==> config.mk <==
export PLATFORM = ihp-sg13g2
export DESIGN_NAME = roi_energy_accumulator_flat
export DESIGN_NICKNAME = d
export VERILOG_FILES = /design/src/rtl/roi_energy_accumulator_if.sv /design/src/rtl/roi_energy_accumulator.sv /design/src/flat_wrapper.sv
export SDC_FILE = /design/constraint.sdc
export NUM_CORES = 1
export LEC_CHECK = 0
export BUFFER_PORTS_ARGS = -buffer_cell sg13g2_buf_2
export CAP_MARGIN = 20
export CORE_MARGIN = 22
export CORE_UTILIZATION = 30
export CTS_CLUSTER_DIAMETER = 50
export DETAILED_ROUTE_END_ITERATION = 6
export GPL_ROUTABILITY_DRIVEN = 0
export HOLD_SLACK_MARGIN = 0.12
export SYNTH_ARGS = -nofsm -noshare
export SYNTH_HDL_FRONTEND = slang
export SYNTH_SLANG_ARGS = --single-unit
==> constraint.sdc <==
create_clock -name clk -period 2.3 [get_ports clk]
set_clock_uncertainty 0.05 [all_clocks]
set_input_delay 0.23 -clock clk [delete_from_list [all_inputs] [get_ports clk]]
set_output_delay 0.23 -clock clk [all_outputs]
set_load 0.01 [all_outputs]
==> src/rtl/roi_energy_accumulator_if.sv <==
`default_nettype none
// ---------------------------------------------------------------------------
// roi_energy_accumulator_if: sample stream in, window energies out. rev 1.0
// ---------------------------------------------------------------------------
interface roi_energy_accumulator_if;
  logic       start;
  logic       sample_valid;
  logic [1:0] sample_ch;
  logic [7:0] sample_data;
  logic       busy;
  logic       done;
  logic [7:0] E0;
  logic [7:0] E1;
  logic [7:0] E2;
  logic [7:0] E3;

  modport master (
    output start, sample_valid, sample_ch, sample_data,
    input  busy, done, E0, E1, E2, E3
  );

  modport slave (
    input  start, sample_valid, sample_ch, sample_data,
    output busy, done, E0, E1, E2, E3
  );
endinterface
`default_nettype wire

==> src/rtl/roi_energy_accumulator.sv <==
`default_nettype none
// ---------------------------------------------------------------------------
// roi_energy_accumulator: per-channel windowed sums, scaled to 8 bits. rev 1.0
// ---------------------------------------------------------------------------
module roi_energy_accumulator #(
  parameter int WINDOW = 16,
  parameter int ACC_W  = 12,
  parameter int SHIFT  = 2
) (
  input  logic                     clk,
  input  logic                     rst,
  roi_energy_accumulator_if.slave  bus_if
);

  localparam int CNT_W = $clog2(WINDOW);
  localparam logic [CNT_W-1:0] C_LAST = CNT_W'(WINDOW - 1);

  typedef enum logic [1:0] {
    S_IDLE  = 2'd0,
    S_ACCUM = 2'd1,
    S_DONE  = 2'd2
  } state_t;

  state_t           state_q;
  logic [CNT_W-1:0] cnt_q;
  logic [ACC_W-1:0] acc_q [4];
  logic [ACC_W-1:0] acc_d [4];
  logic [7:0]       e_q   [4];
  logic [7:0]       e_d   [4];
  logic             done_q;
  logic             busy_q;
  logic             accept;

  assign accept = (state_q == S_ACCUM) && bus_if.sample_valid;

  // e_d is taken from acc_d so the closing sample is part of the final energy.
  always_comb begin
    for (int i = 0; i < 4; i++) begin
      logic [ACC_W:0]   sum;
      logic [ACC_W-1:0] scaled;
      sum      = {1'b0, acc_q[i]} + (ACC_W+1)'(bus_if.sample_data);
      acc_d[i] = acc_q[i];
      if (accept && (bus_if.sample_ch == 2'(i))) begin
        acc_d[i] = sum[ACC_W] ? {ACC_W{1'b1}} : sum[ACC_W-1:0];
      end
      scaled = acc_d[i] >> SHIFT;
      e_d[i] = (scaled > ACC_W'(255)) ? 8'hFF : scaled[7:0];
    end
  end

  always_ff @(posedge clk) begin
    if (rst) begin
      state_q <= S_IDLE;
      cnt_q   <= '0;
      done_q  <= 1'b0;
      busy_q  <= 1'b0;
      for (int i = 0; i < 4; i++) begin
        acc_q[i] <= '0;
        e_q[i]   <= '0;
      end
    end else begin
      case (state_q)
        S_IDLE: begin
          if (bus_if.start) begin
            for (int i = 0; i < 4; i++) acc_q[i] <= '0;
            cnt_q   <= '0;
            busy_q  <= 1'b1;
            state_q <= S_ACCUM;
          end
        end
        S_ACCUM: begin
          if (accept) begin
            acc_q <= acc_d;
            cnt_q <= cnt_q + 1'b1;
            if (cnt_q == C_LAST) begin
              e_q     <= e_d;
              done_q  <= 1'b1;
              state_q <= S_DONE;
            end
          end
        end
        S_DONE: begin
          done_q  <= 1'b0;
          busy_q  <= 1'b0;
          state_q <= S_IDLE;
        end
        default: state_q <= S_IDLE;
      endcase
    end
  end

  assign bus_if.busy = busy_q;
  assign bus_if.done = done_q;
  assign bus_if.E0   = e_q[0];
  assign bus_if.E1   = e_q[1];
  assign bus_if.E2   = e_q[2];
  assign bus_if.E3   = e_q[3];

endmodule
`default_nettype wire

==> src/flat_wrapper.sv <==
// flat-port wrapper written by rule: the top's interface ports become plain ports
module roi_energy_accumulator_flat 
#(
  parameter int WINDOW = 16,
  parameter int ACC_W  = 12,
  parameter int SHIFT  = 2
)
  (clk, rst, bus_if_start, bus_if_sample_valid, bus_if_sample_ch, bus_if_sample_data, bus_if_busy, bus_if_done, bus_if_E0, bus_if_E1, bus_if_E2, bus_if_E3);
  roi_energy_accumulator_if bus_if_i ();
  input  logic clk;
  input  logic rst;
  input wire logic [$bits(bus_if_i.start)-1:0] bus_if_start;
  input wire logic [$bits(bus_if_i.sample_valid)-1:0] bus_if_sample_valid;
  input wire logic [$bits(bus_if_i.sample_ch)-1:0] bus_if_sample_ch;
  input wire logic [$bits(bus_if_i.sample_data)-1:0] bus_if_sample_data;
  output wire logic [$bits(bus_if_i.busy)-1:0] bus_if_busy;
  output wire logic [$bits(bus_if_i.done)-1:0] bus_if_done;
  output wire logic [$bits(bus_if_i.E0)-1:0] bus_if_E0;
  output wire logic [$bits(bus_if_i.E1)-1:0] bus_if_E1;
  output wire logic [$bits(bus_if_i.E2)-1:0] bus_if_E2;
  output wire logic [$bits(bus_if_i.E3)-1:0] bus_if_E3;
  assign bus_if_i.start = bus_if_start;
  assign bus_if_i.sample_valid = bus_if_sample_valid;
  assign bus_if_i.sample_ch = bus_if_sample_ch;
  assign bus_if_i.sample_data = bus_if_sample_data;
  assign bus_if_busy = bus_if_i.busy;
  assign bus_if_done = bus_if_i.done;
  assign bus_if_E0 = bus_if_i.E0;
  assign bus_if_E1 = bus_if_i.E1;
  assign bus_if_E2 = bus_if_i.E2;
  assign bus_if_E3 = bus_if_i.E3;
  roi_energy_accumulator #(.WINDOW(WINDOW), .ACC_W(ACC_W), .SHIFT(SHIFT)) u_core (.clk(clk), .rst(rst), .bus_if(bus_if_i));
endmodule
==> results of run 1 <==
layout by cell type, fill, tap and decap left out, drive strengths merged, types with 31 or more instances in the layout:
cell type / instances
nand2: 71
buf: 137
tiehi: 88
dfrbpq: 88
nor2: 77
and2: 31
inv: 36
a21oi: 92
nor3: 33
nand3: 49
o21ai: 92
state kept, by name, indices dropped and copies added (netlist names):
name / flops
u_core.bus_if.busy: 1
u_core.bus_if.E0: 8
u_core.bus_if.E3: 8
u_core.bus_if.E2: 8
u_core.state_q: 2
u_core.bus_if.E1: 8
u_core.bus_if.done: 1
u_core.cnt_q: 4
u_core.acc_q: 48
area by class of cell:
type	count	area [µm²]
clock buffer	17	749
fill	2541	24600
multi-input combinational	652	6310
clock inverter	8	43.5
sequential	88	4310
tie	88	639
timing repair buffer	122	1030
inverter	28	152
tightest hold or removal path, stage by stage:
cell	delay (ps)
buf_2	90
o21ai_1	100
a221oi_1	60
power breakdown:
part,internal (W),switching (W)
sequential,0.00208,0.00000618
clock,0.00105,0.000508
combinational,0.0000656,0.000156
total,0.00320,0.000670
worst paths after layout:
| path | startpoint | cells after the start | slack [ps] | to |
|---|---|---|---|---|
| worst max-delay path | u_core.acc_q[0]$_SDFFE_PP0P_ | 8 | 310 | u_core.acc_q[0]$_SDFFE_PP0P_ |
| worst min-delay path | bus_if_sample_data[0] | 3 | 170 | u_core.acc_q[0]$_SDFFE_PP0P_ |
| worst max register to register | u_core.acc_q[0]$_SDFFE_PP0P_ | 8 | 310 | u_core.acc_q[0]$_SDFFE_PP0P_ |
| worst min register to register | u_core.bus_if.busy$_SDFFE_PP0P_ | 2 | 240 | u_core.bus_if.busy$_SDFFE_PP0P_ |
cells by family after synthesis:
family,Yosys count,share of synthesized area
other,1,0.000627
flip-flops,88,0.372
AO/OA/AOI/OAI,244,0.213
buffers and inverters,123,0.0817
XOR/XNOR,24,0.0301
AND/OR/NAND/NOR,378,0.293
multiplexers,6,0.00940
metal layers:
layer	vias up	wire, µm
Metal2	2905	13000
Metal4	0	1000
Metal3	164	12000
Metal1	3277	-
Metal5	-	0
metrics by stage:
stage	std cells	cell area (µm²)
after detailed placement	976	12400
final	1003	13200
after CTS	1003	13200
after global routing	1003	13200
after global placement	976	12400
after floorplan	951	12200
==> metrics.csv, run 1 <==
stage;metric;value;unit
cts;Post-CTS Hold Buffers;2;
worst_setup_path;CP required;2410;ps
placement;pre-CTS setup slack;184;ps
worst_hold_path;min-delay worst type;in2reg;
sta;final worst-path setup slack;312;ps
logic_synthesis;Post-Syn Area;0.0116;mm²
outcome;status;finished with violations;
logic_synthesis;Mapped Cells;864;
power;Tot Pwr;0.00387;W
global_route;GR Util Metal2;0.143;
cts;CTS H-tree lvls;4;
sta;post-layout minimum cycle time;1990;ps
sta;RSZ-0062 raised after global routing;false;
sta;fmax;503;MHz
job;max_cap viols;0;
global_route;largest net degree at the start of global routing;17;
cts;Sink Count;88;
worst_setup_path;critical path peak fanout;8;
floorplanning;die width;240;µm
placement;dpl hpwl;20.7;mm
sta;max-fanout violation count;1;
final_layout;diode count;0;
logic_synthesis;Netlist cell types;33;
power;Leak;1570;nW
global_route;antenna violations before repair;0;
sta;Final Hold Fails;0;
worst_setup_path;CP Capture Type;flip-flop;
route;Routed WL;25.9;mm
placement;IO Port Bufs;47;
logic_synthesis;Synth Register Bits;88;
logic_synthesis;cell taking the most area after synthesis;dfrbpq_1;
logic_synthesis;yosys warns;1;
route;vias per cell;6.33;
logic_synthesis;leading post-synthesis cells by cell area;dfrbpq_1 (37%), o21ai_1 (7.2%), a21oi_1 (7.0%);
route;Iter 0 DRT Violations;379;
final_layout;area grow syn2layout;14.4;%
global_route;grt peak-use layer;Metal2;
power;Peak VDD IR;13.7;mV
global_route;GRT overflow;0;
final_layout;Util after Layout;0.350;
global_route;vias in the first global route;6274;
worst_setup_path;CP arrival;2100;ps
cts;CTS tree;done;
floorplanning;core area;0.0378;mm²
sta;Final period util;0.864;
route;routed vias;6346;
worst_setup_path;critical path cell sequence;nand2_1 -> o21ai_1 -> a21o_1 -> nand4_1 -> a22oi_1 -> nand2b_1 -> o21ai_1 -> a221oi_1;
global_route;global routing usage on Metal3;0.100;
sta;Fin Setup TNS;0;ps
floorplanning;Starting Density;0.306;
final_layout;Final nets;1011;
cts;CTS resizes;0;
floorplanning;num tapcells;0;
cts;TritonCTS buffer count;17;
logic_synthesis;sequential-to-total area share from yosys stat;0.372;
sta;Rel. slew slack;0.815;
worst_setup_path;Buf/Inv on CP;0;
sta;Slew Limit Fails;0;
worst_setup_path;CP dominant cell by count;o21ai_1;
route;antenna viol nets, final;0;
floorplanning;row count;51;
route;DRC viols;0;
cts;clk slew on worst S/H paths;30;ps
floorplanning;die footprint;0.0578;mm²
route;Pre-Repair DR Iteration Count;4;
global_route;Metal4 usage;0.000756;
logic_synthesis;top-count cell post-synth;o21ai_1;
logic_synthesis;ys flop type;dfrbpq_1;
worst_setup_path;critical path's top delay family;compound AO/OA/AOI/OAI gates;
route;WL/cell;25.9;µm
final_layout;share of layout cells above drive strength 1;0.0758;
worst_setup_path;Crit Path Class;reg2reg;
cts;Worst-Skew Late Latency;300;ps
logic_synthesis;top cell type's share of synthesized area;0.372;
cts;clock root cell;buf_8;
power;PD cells;292;mW/mm²
logic_synthesis;syn avg cell area;13.4;µm²
worst_setup_path;Crit path largest cell delay;320;ps
cts;setup repair bufs after CTS;0;
outcome;failing checks;fanout limit;
worst_setup_path;slowest library cell on the worst path;a22oi_1;
worst_setup_path;crit start category;flip-flop;
sta;Hold Slack;173;ps
floorplanning;DIE HEIGHT;240;µm
logic_synthesis;Post-synth top cells;o21ai_1 (92), a21oi_1 (89), dfrbpq_1 (88);
global_route;first-pass GRT wire length;40.0;mm
floorplanning;Boundary Pins;48;
sta;Setup Viol. Count Final;0;
cts;CTS max path bufs;2;
sta;Worst-Margin Slew;465;ps
global_route;total track usage;0.0599;
(Power assumes the default switching activity.)
==> run 2: changes to the inputs <==
--- a/config.mk
+++ b/config.mk
@@ -9,6 +9,7 @@
 export CAP_MARGIN = 20
 export CORE_MARGIN = 22
 export CORE_UTILIZATION = 30
+export CTS_BUF_LIST = sg13g2_buf_16
 export CTS_CLUSTER_DIAMETER = 50
 export DETAILED_ROUTE_END_ITERATION = 6
 export GPL_ROUTABILITY_DRIVEN = 0
==> metrics.csv, run 2 (same netlist as run 1, synthesis figures left out) <==
stage;metric;value;unit;change
route;Routed WL;25.9;mm;about the same
cts;CTS max path bufs;2;;unchanged
worst_setup_path;CP required;2330;ps;was 2410 ps
worst_setup_path;Crit Path Class;reg2reg;;unchanged
sta;Fin Setup TNS;0;ps;unchanged
global_route;largest net degree at the start of global routing;17;;unchanged
sta;Rel. slew slack;0.815;;about the same
cts;clock root cell;buf_16;;was buf_8
sta;Worst-Margin Slew;464;ps;was 465 ps
route;DRC viols;0;;unchanged
cts;Sink Count;88;;unchanged
sta;Final period util;0.858;;was 0.864
worst_setup_path;critical path peak fanout;8;;unchanged
power;Leak;1570;nW;about the same
final_layout;Multi-input gate area;0.00631;mm²;unchanged
worst_setup_path;Crit path largest cell delay;320;ps;about the same
global_route;antenna violations before repair;0;;unchanged
cts;Worst-Skew Late Latency;220;ps;was 300 ps
final_layout;Largest Register;u_core.acc_q;;unchanged
power;Peak VDD IR;7.32;mV;was 13.7 mV
sta;Slew Limit Fails;0;;unchanged
floorplanning;core area;0.0378;mm²;unchanged
job;max_cap viols;0;;unchanged
cts;CTS tree;done;;unchanged
cts;clk slew on worst S/H paths;30;ps;about the same
global_route;GRT overflow;0;;unchanged
outcome;failing checks;fanout limit;;unchanged
placement;dpl hpwl;20.7;mm;unchanged
worst_setup_path;CP Capture Type;flip-flop;;unchanged
floorplanning;num tapcells;0;;unchanged
floorplanning;die width;240;µm;unchanged
cts;TritonCTS buffer count;17;;unchanged
worst_setup_path;crit start category;flip-flop;;unchanged
floorplanning;DIE HEIGHT;240;µm;unchanged
cts;setup repair bufs after CTS;0;;unchanged
global_route;first-pass GRT wire length;40.0;mm;unchanged
cts;Post-CTS Hold Buffers;0;;was 2
global_route;vias in the first global route;6276;;was 6274
route;antenna viol nets, final;0;;unchanged
final_layout;diode count;0;;unchanged
final_layout;fillers;2541;;unchanged
sta;fmax;507;MHz;was 503 MHz
floorplanning;die footprint;0.0578;mm²;unchanged
final_layout;max reg flops;48;;unchanged
sta;Setup Viol. Count Final;0;;unchanged
sta;max-fanout violation count;1;;unchanged
route;Pre-Repair DR Iteration Count;4;;unchanged
final_layout;commonest non-fill, non-tap cells in the layout;o21ai_1 (92), a21oi_1 (89), dfrbpq_1 (88), tiehi (88), nor2_1 (77);;unchanged
final_layout;area grow syn2layout;14.3;%;was 14.4%
worst_hold_path;min-delay worst type;in2reg;;unchanged
outcome;status;finished with violations;;unchanged
sta;Final Hold Fails;0;;unchanged
floorplanning;Starting Density;0.306;;unchanged
sta;post-layout minimum cycle time;1970;ps;was 1990 ps
worst_setup_path;critical path cell sequence;nand2_1 -> o21ai_1 -> a21o_1 -> nand4_1 -> a22oi_1 -> nand2b_1 -> o21ai_1 -> a221oi_1;;unchanged
route;WL/cell;25.9;µm;about the same
route;vias per cell;6.37;;was 6.33
power;Tot Pwr;0.00389;W;was 0.00387 W
power;PD cells;294;mW/mm²;was 292 mW/mm²
route;Iter 0 DRT Violations;359;;was 379
global_route;total track usage;0.0599;;unchanged
final_layout;share of layout cells above drive strength 1;0.0759;;was 0.0758
final_layout;Sequential Area;0.00431;mm²;unchanged
placement;IO Port Bufs;47;;unchanged
cts;CTS resizes;0;;unchanged
worst_setup_path;CP dominant cell by count;o21ai_1;;unchanged
final_layout;Final nets;1009;;was 1011
route;routed vias;6372;;was 6346
floorplanning;row count;51;;unchanged
sta;RSZ-0062 raised after global routing;false;;unchanged
worst_setup_path;slowest library cell on the worst path;a22oi_1;;unchanged
cts;CTS H-tree lvls;4;;unchanged
final_layout;most common cell after layout, fill and taps aside;o21ai_1;;unchanged
floorplanning;Boundary Pins;48;;unchanged
worst_setup_path;CP arrival;2000;ps;was 2100 ps
## run 2: changes by cell type in the layout (fill, tap and decap cells not counted)
cell / change
buf_16: +1
dlygate4sd3_1: -2
buf_8: -1
## run 2: final cells by class
type,count,area share
clock buffer,17,0.0583
sequential,88,0.326
tie,88,0.0483
timing repair buffer,120,0.0756
inverter,28,0.0115
multi-input combinational,652,0.477
clock inverter,8,0.00329
## run 2: per-stage QoR
stage / hold WS [ps] / instances / area, µm² / worst slack (ps) / util
final: 168 / 1001 / 13200 / 328 / 0.350
after global routing: 166 / 1001 / 13200 / 129 / 0.350
after CTS: 147 / 1001 / 13200 / 338 / 0.350
after detailed placement: 237 / 976 / 12400 / 184 / 0.328
after global placement: 235 / 976 / 12400 / 233 / 0.328
after floorplan: 241 / 951 / 12200 / 540 / -
## run 2: path summary, 6_finish.rpt
kind | end | start | slack, ps | cells past startpoint
max reg2reg | u_core.acc_q[0]$_SDFFE_PP0P_ | u_core.acc_q[0]$_SDFFE_PP0P_ | 330 | 8
max | u_core.acc_q[0]$_SDFFE_PP0P_ | u_core.acc_q[0]$_SDFFE_PP0P_ | 330 | 8
min | u_core.acc_q[36]$_SDFFE_PP0P_ | rst | 170 | 2
min reg2reg | u_core.bus_if.busy$_SDFFE_PP0P_ | u_core.bus_if.busy$_SDFFE_PP0P_ | 240 | 2
## run 2: power by group
part	switching, W	internal [W]
sequential	0.00000614	0.00208
clock	0.000508	0.00108
combinational	0.000156	0.0000638
## run 2: routing by layer
| metal | part of all wire | global-route usage | wire, µm | vias up |
|---|---|---|---|---|
| Metal1 | - | - | - | 3271 |
| Metal2 | 0.50 | 0.143 | 13000 | 2922 |
| Metal3 | 0.46 | 0.100 | 12000 | 179 |
| Metal4 | 0.036 | 0.000756 | 945 | 0 |
| Metal5 | 0 | 0 | 0 | - |
## run 2: worst max-delay path, delay by kind of cell (launching register included)
kind / cells / cell delay, ps
simple gates: 3 / 520
compound gates: 5 / 1060
flops: 1 / 200
==> run 3: changes to the inputs <==
==> constraint.sdc (replaced) <==
create_clock -name clk -period 1.6 [get_ports clk]
set_clock_uncertainty 0.05 [all_clocks]
set_input_delay 0.16 -clock clk [delete_from_list [all_inputs] [get_ports clk]]
set_output_delay 0.16 -clock clk [all_outputs]
set_load 0.01 [all_outputs]
==> metrics.csv, run 3 (same netlist as run 1, synthesis figures left out) <==
stage;metric;value;unit;change
route;Routed WL;28.4;mm;was 25.9 mm
floorplanning;row count;51;;unchanged
power;sw power;0.000984;W;was 0.000670 W
cts;clk slew on worst S/H paths;30;ps;about the same
job;max_cap viols;0;;unchanged
global_route;vias in the first global route;6786;;was 6276
final_layout;max reg flops;48;;unchanged
placement;pre-CTS setup slack;-264;ps;was 184 ps
floorplanning;Boundary Pins;48;;unchanged
sta;Final period util;1.03;;was 0.858
sta;Setup Viol. Count Final;25;;was 0
power;clock network power share;0.403;;was 0.407
cts;CTS H-tree lvls;4;;unchanged
route;DRC viols;0;;unchanged
power;Leak;1500;nW;was 1570 nW
sta;Rel. slew slack;0.888;;was 0.815
outcome;failing checks;fanout limit, setup timing;;was fanout limit
power;PD cells;377;mW/mm²;was 294 mW/mm²
floorplanning;DIE HEIGHT;240;µm;unchanged
worst_setup_path;crit start category;flip-flop;;unchanged
floorplanning;num tapcells;0;;unchanged
floorplanning;die width;240;µm;unchanged
sta;Slew Limit Fails;0;;unchanged
route;routed vias;6911;;was 6372
worst_setup_path;CP arrival;1700;ps;was 2000 ps
global_route;first-pass GRT wire length;42.9;mm;was 40.0 mm
placement;dpl hpwl;22.0;mm;was 20.7 mm
route;antenna viol nets, final;0;;unchanged
placement;Placed Instance Area;0.0135;mm²;was 0.0124 mm²
final_layout;fillers;2428;;was 2541
route;Pre-Repair DR Iteration Count;5;;was 4
cts;Worst-Skew Late Latency;220;ps;about the same
floorplanning;die footprint;0.0578;mm²;unchanged
global_route;total track usage;0.0638;;was 0.0599
sta;final worst-path setup slack;-55.5;ps;was 328 ps
worst_setup_path;CP required;1640;ps;was 2330 ps
global_route;GRT overflow;0;;unchanged
sta;RSZ-0062 raised after global routing;true;;was false
final_layout;most common cell after layout, fill and taps aside;buf_1;;was o21ai_1
final_layout;area grow syn2layout;29.5;%;was 14.3%
worst_setup_path;critical path peak fanout;6;;was 8
final_layout;share of layout cells above drive strength 1;0.160;;was 0.0759
sta;max-fanout violation count;1;;unchanged
route;WL/cell;24.4;µm;was 25.9 µm
final_layout;Largest Register;u_core.acc_q;;unchanged
cts;CTS tree;done;;unchanged
global_route;largest net degree at the start of global routing;17;;unchanged
final_layout;Util after Layout;0.396;;was 0.350
final_layout;Final nets;1174;;was 1009
global_route;antenna violations before repair;0;;unchanged
sta;Worst-Margin Slew;281;ps;was 464 ps
power;Peak VDD IR;10.9;mV;was 7.32 mV
sta;Final Hold Fails;0;;unchanged
cts;Sink Count;88;;unchanged
outcome;status;finished with violations;;unchanged
worst_hold_path;min-delay worst type;in2reg;;unchanged
sta;fmax;604;MHz;was 507 MHz
placement;IO Port Bufs;47;;unchanged
sta;post-layout minimum cycle time;1660;ps;was 1970 ps
power;share of power burned in combinational logic;0.066;;was 0.056
floorplanning;core area;0.0378;mm²;unchanged
final_layout;diode count;0;;unchanged
final_layout;Finished Cell Area;0.0150;mm²;was 0.0132 mm²
power;Sw Ratio;0.174;;was 0.172
worst_setup_path;CP Capture Type;flip-flop;;unchanged
final_layout;commonest non-fill, non-tap cells in the layout;buf_1 (184), o21ai_1 (92), tiehi (88);;was o21ai_1 (92), a21oi_1 (89), dfrbpq_1 (88), tiehi (88), nor2_1 (77)
cts;clock root cell;buf_16;;unchanged
route;Iter 0 DRT Violations;356;;was 359
cts;CTS max path bufs;2;;unchanged
worst_setup_path;Crit Path Class;reg2reg;;unchanged
cts;TritonCTS buffer count;17;;unchanged
power;Cell Int Power;0.00467;W;was 0.00322 W
floorplanning;Starting Density;0.306;;unchanged
route;vias per cell;5.93;;was 6.37
power;sequential share of power;0.531;;was 0.537
## run 3: cell count changes in the layout (fill, tap and decap cells not counted), moves of 12 or more
cell / previous run / this run
buf_1: 65 / 184
buf_2: 53 / 86
nand2_1: 71 / 59
a21oi_1: 89 / 71
nand2_2: 0 / 12
a21oi_2: 3 / 21
## run 3: cell type report
class	instances	area (µm²)	share of cell area
Clock buffer	17	771	0.0515
Clock inverter	8	43.5	0.00291
Inverter	28	152	0.0102
Multi-Input combinational cell	652	6640	0.443
Sequential cell	88	4330	0.289
Tie cell	88	639	0.0426
Timing Repair Buffer	285	2420	0.161
## run 3: through the flow
step	hold slack [ps]	setup TNS [ps]	instances	total power [W]
after global placement	235	-6820	1105	0.00337
after floorplan	241	-72.1	951	0.00325
final	230	-717	1166	0.00566
after global routing	244	-5020	1166	0.00583
after detailed placement	243	-9190	1105	0.00338
after CTS	202	-281	1148	0.00568
## run 3: repair_timing
| action | 4_1_cts | 5_1_grt |
|---|---|---|
| gates resized for setup | 13 | 74 |
| pin swaps | 26 | 65 |
| endpoints found under the hold margin | 2 | 0 |
| hold buffers | 1 | 0 |
| endpoints found under the setup margin | 24 | 77 |
| setup buffers | 17 | 21 |
## run 3: routing by layer
metal	vias to the layer above	routed length [µm]	global-route usage
Metal1	3612	-	-
Metal2	3126	14900	0.156
Metal3	173	12400	0.103
Metal4	0	1210	0.00189
Metal5	-	0	0
## run 3: power groups by stage
stage	clock [W]	combinational [W]	sequential (W)
after detailed placement	0	0.000350	0.00303
after floorplan	0	0.000223	0.00302
after CTS	0.00232	0.000355	0.00300
final	0.00228	0.000373	0.00300
after global placement	0	0.000347	0.00303
after global routing	0.00241	0.000412	0.00300
## run 3: final timing paths
check / cells past startpoint / end / slack (ps) / start
max: 10 / u_core.acc_q[37]$_SDFFE_PP0P_ / -60 / u_core.acc_q[37]$_SDFFE_PP0P_
min: 4 / u_core.acc_q[36]$_SDFFE_PP0P_ / 230 / bus_if_sample_data[0]
min reg2reg: 2 / u_core.bus_if.busy$_SDFFE_PP0P_ / 240 / u_core.bus_if.busy$_SDFFE_PP0P_
max reg2reg: 10 / u_core.acc_q[37]$_SDFFE_PP0P_ / -60 / u_core.acc_q[37]$_SDFFE_PP0P_
## run 3: critical path, stage by stage (launching register included)
cell and delay [ps]:
dfrbpq_1 200, nand2_2 70, a221oi_1 210, or4_1 170
a221oi_1 70, buf_2 110, o21ai_1 130, buf_2 120
a21o_2 140, nand3_1 150, a21oi_2 100
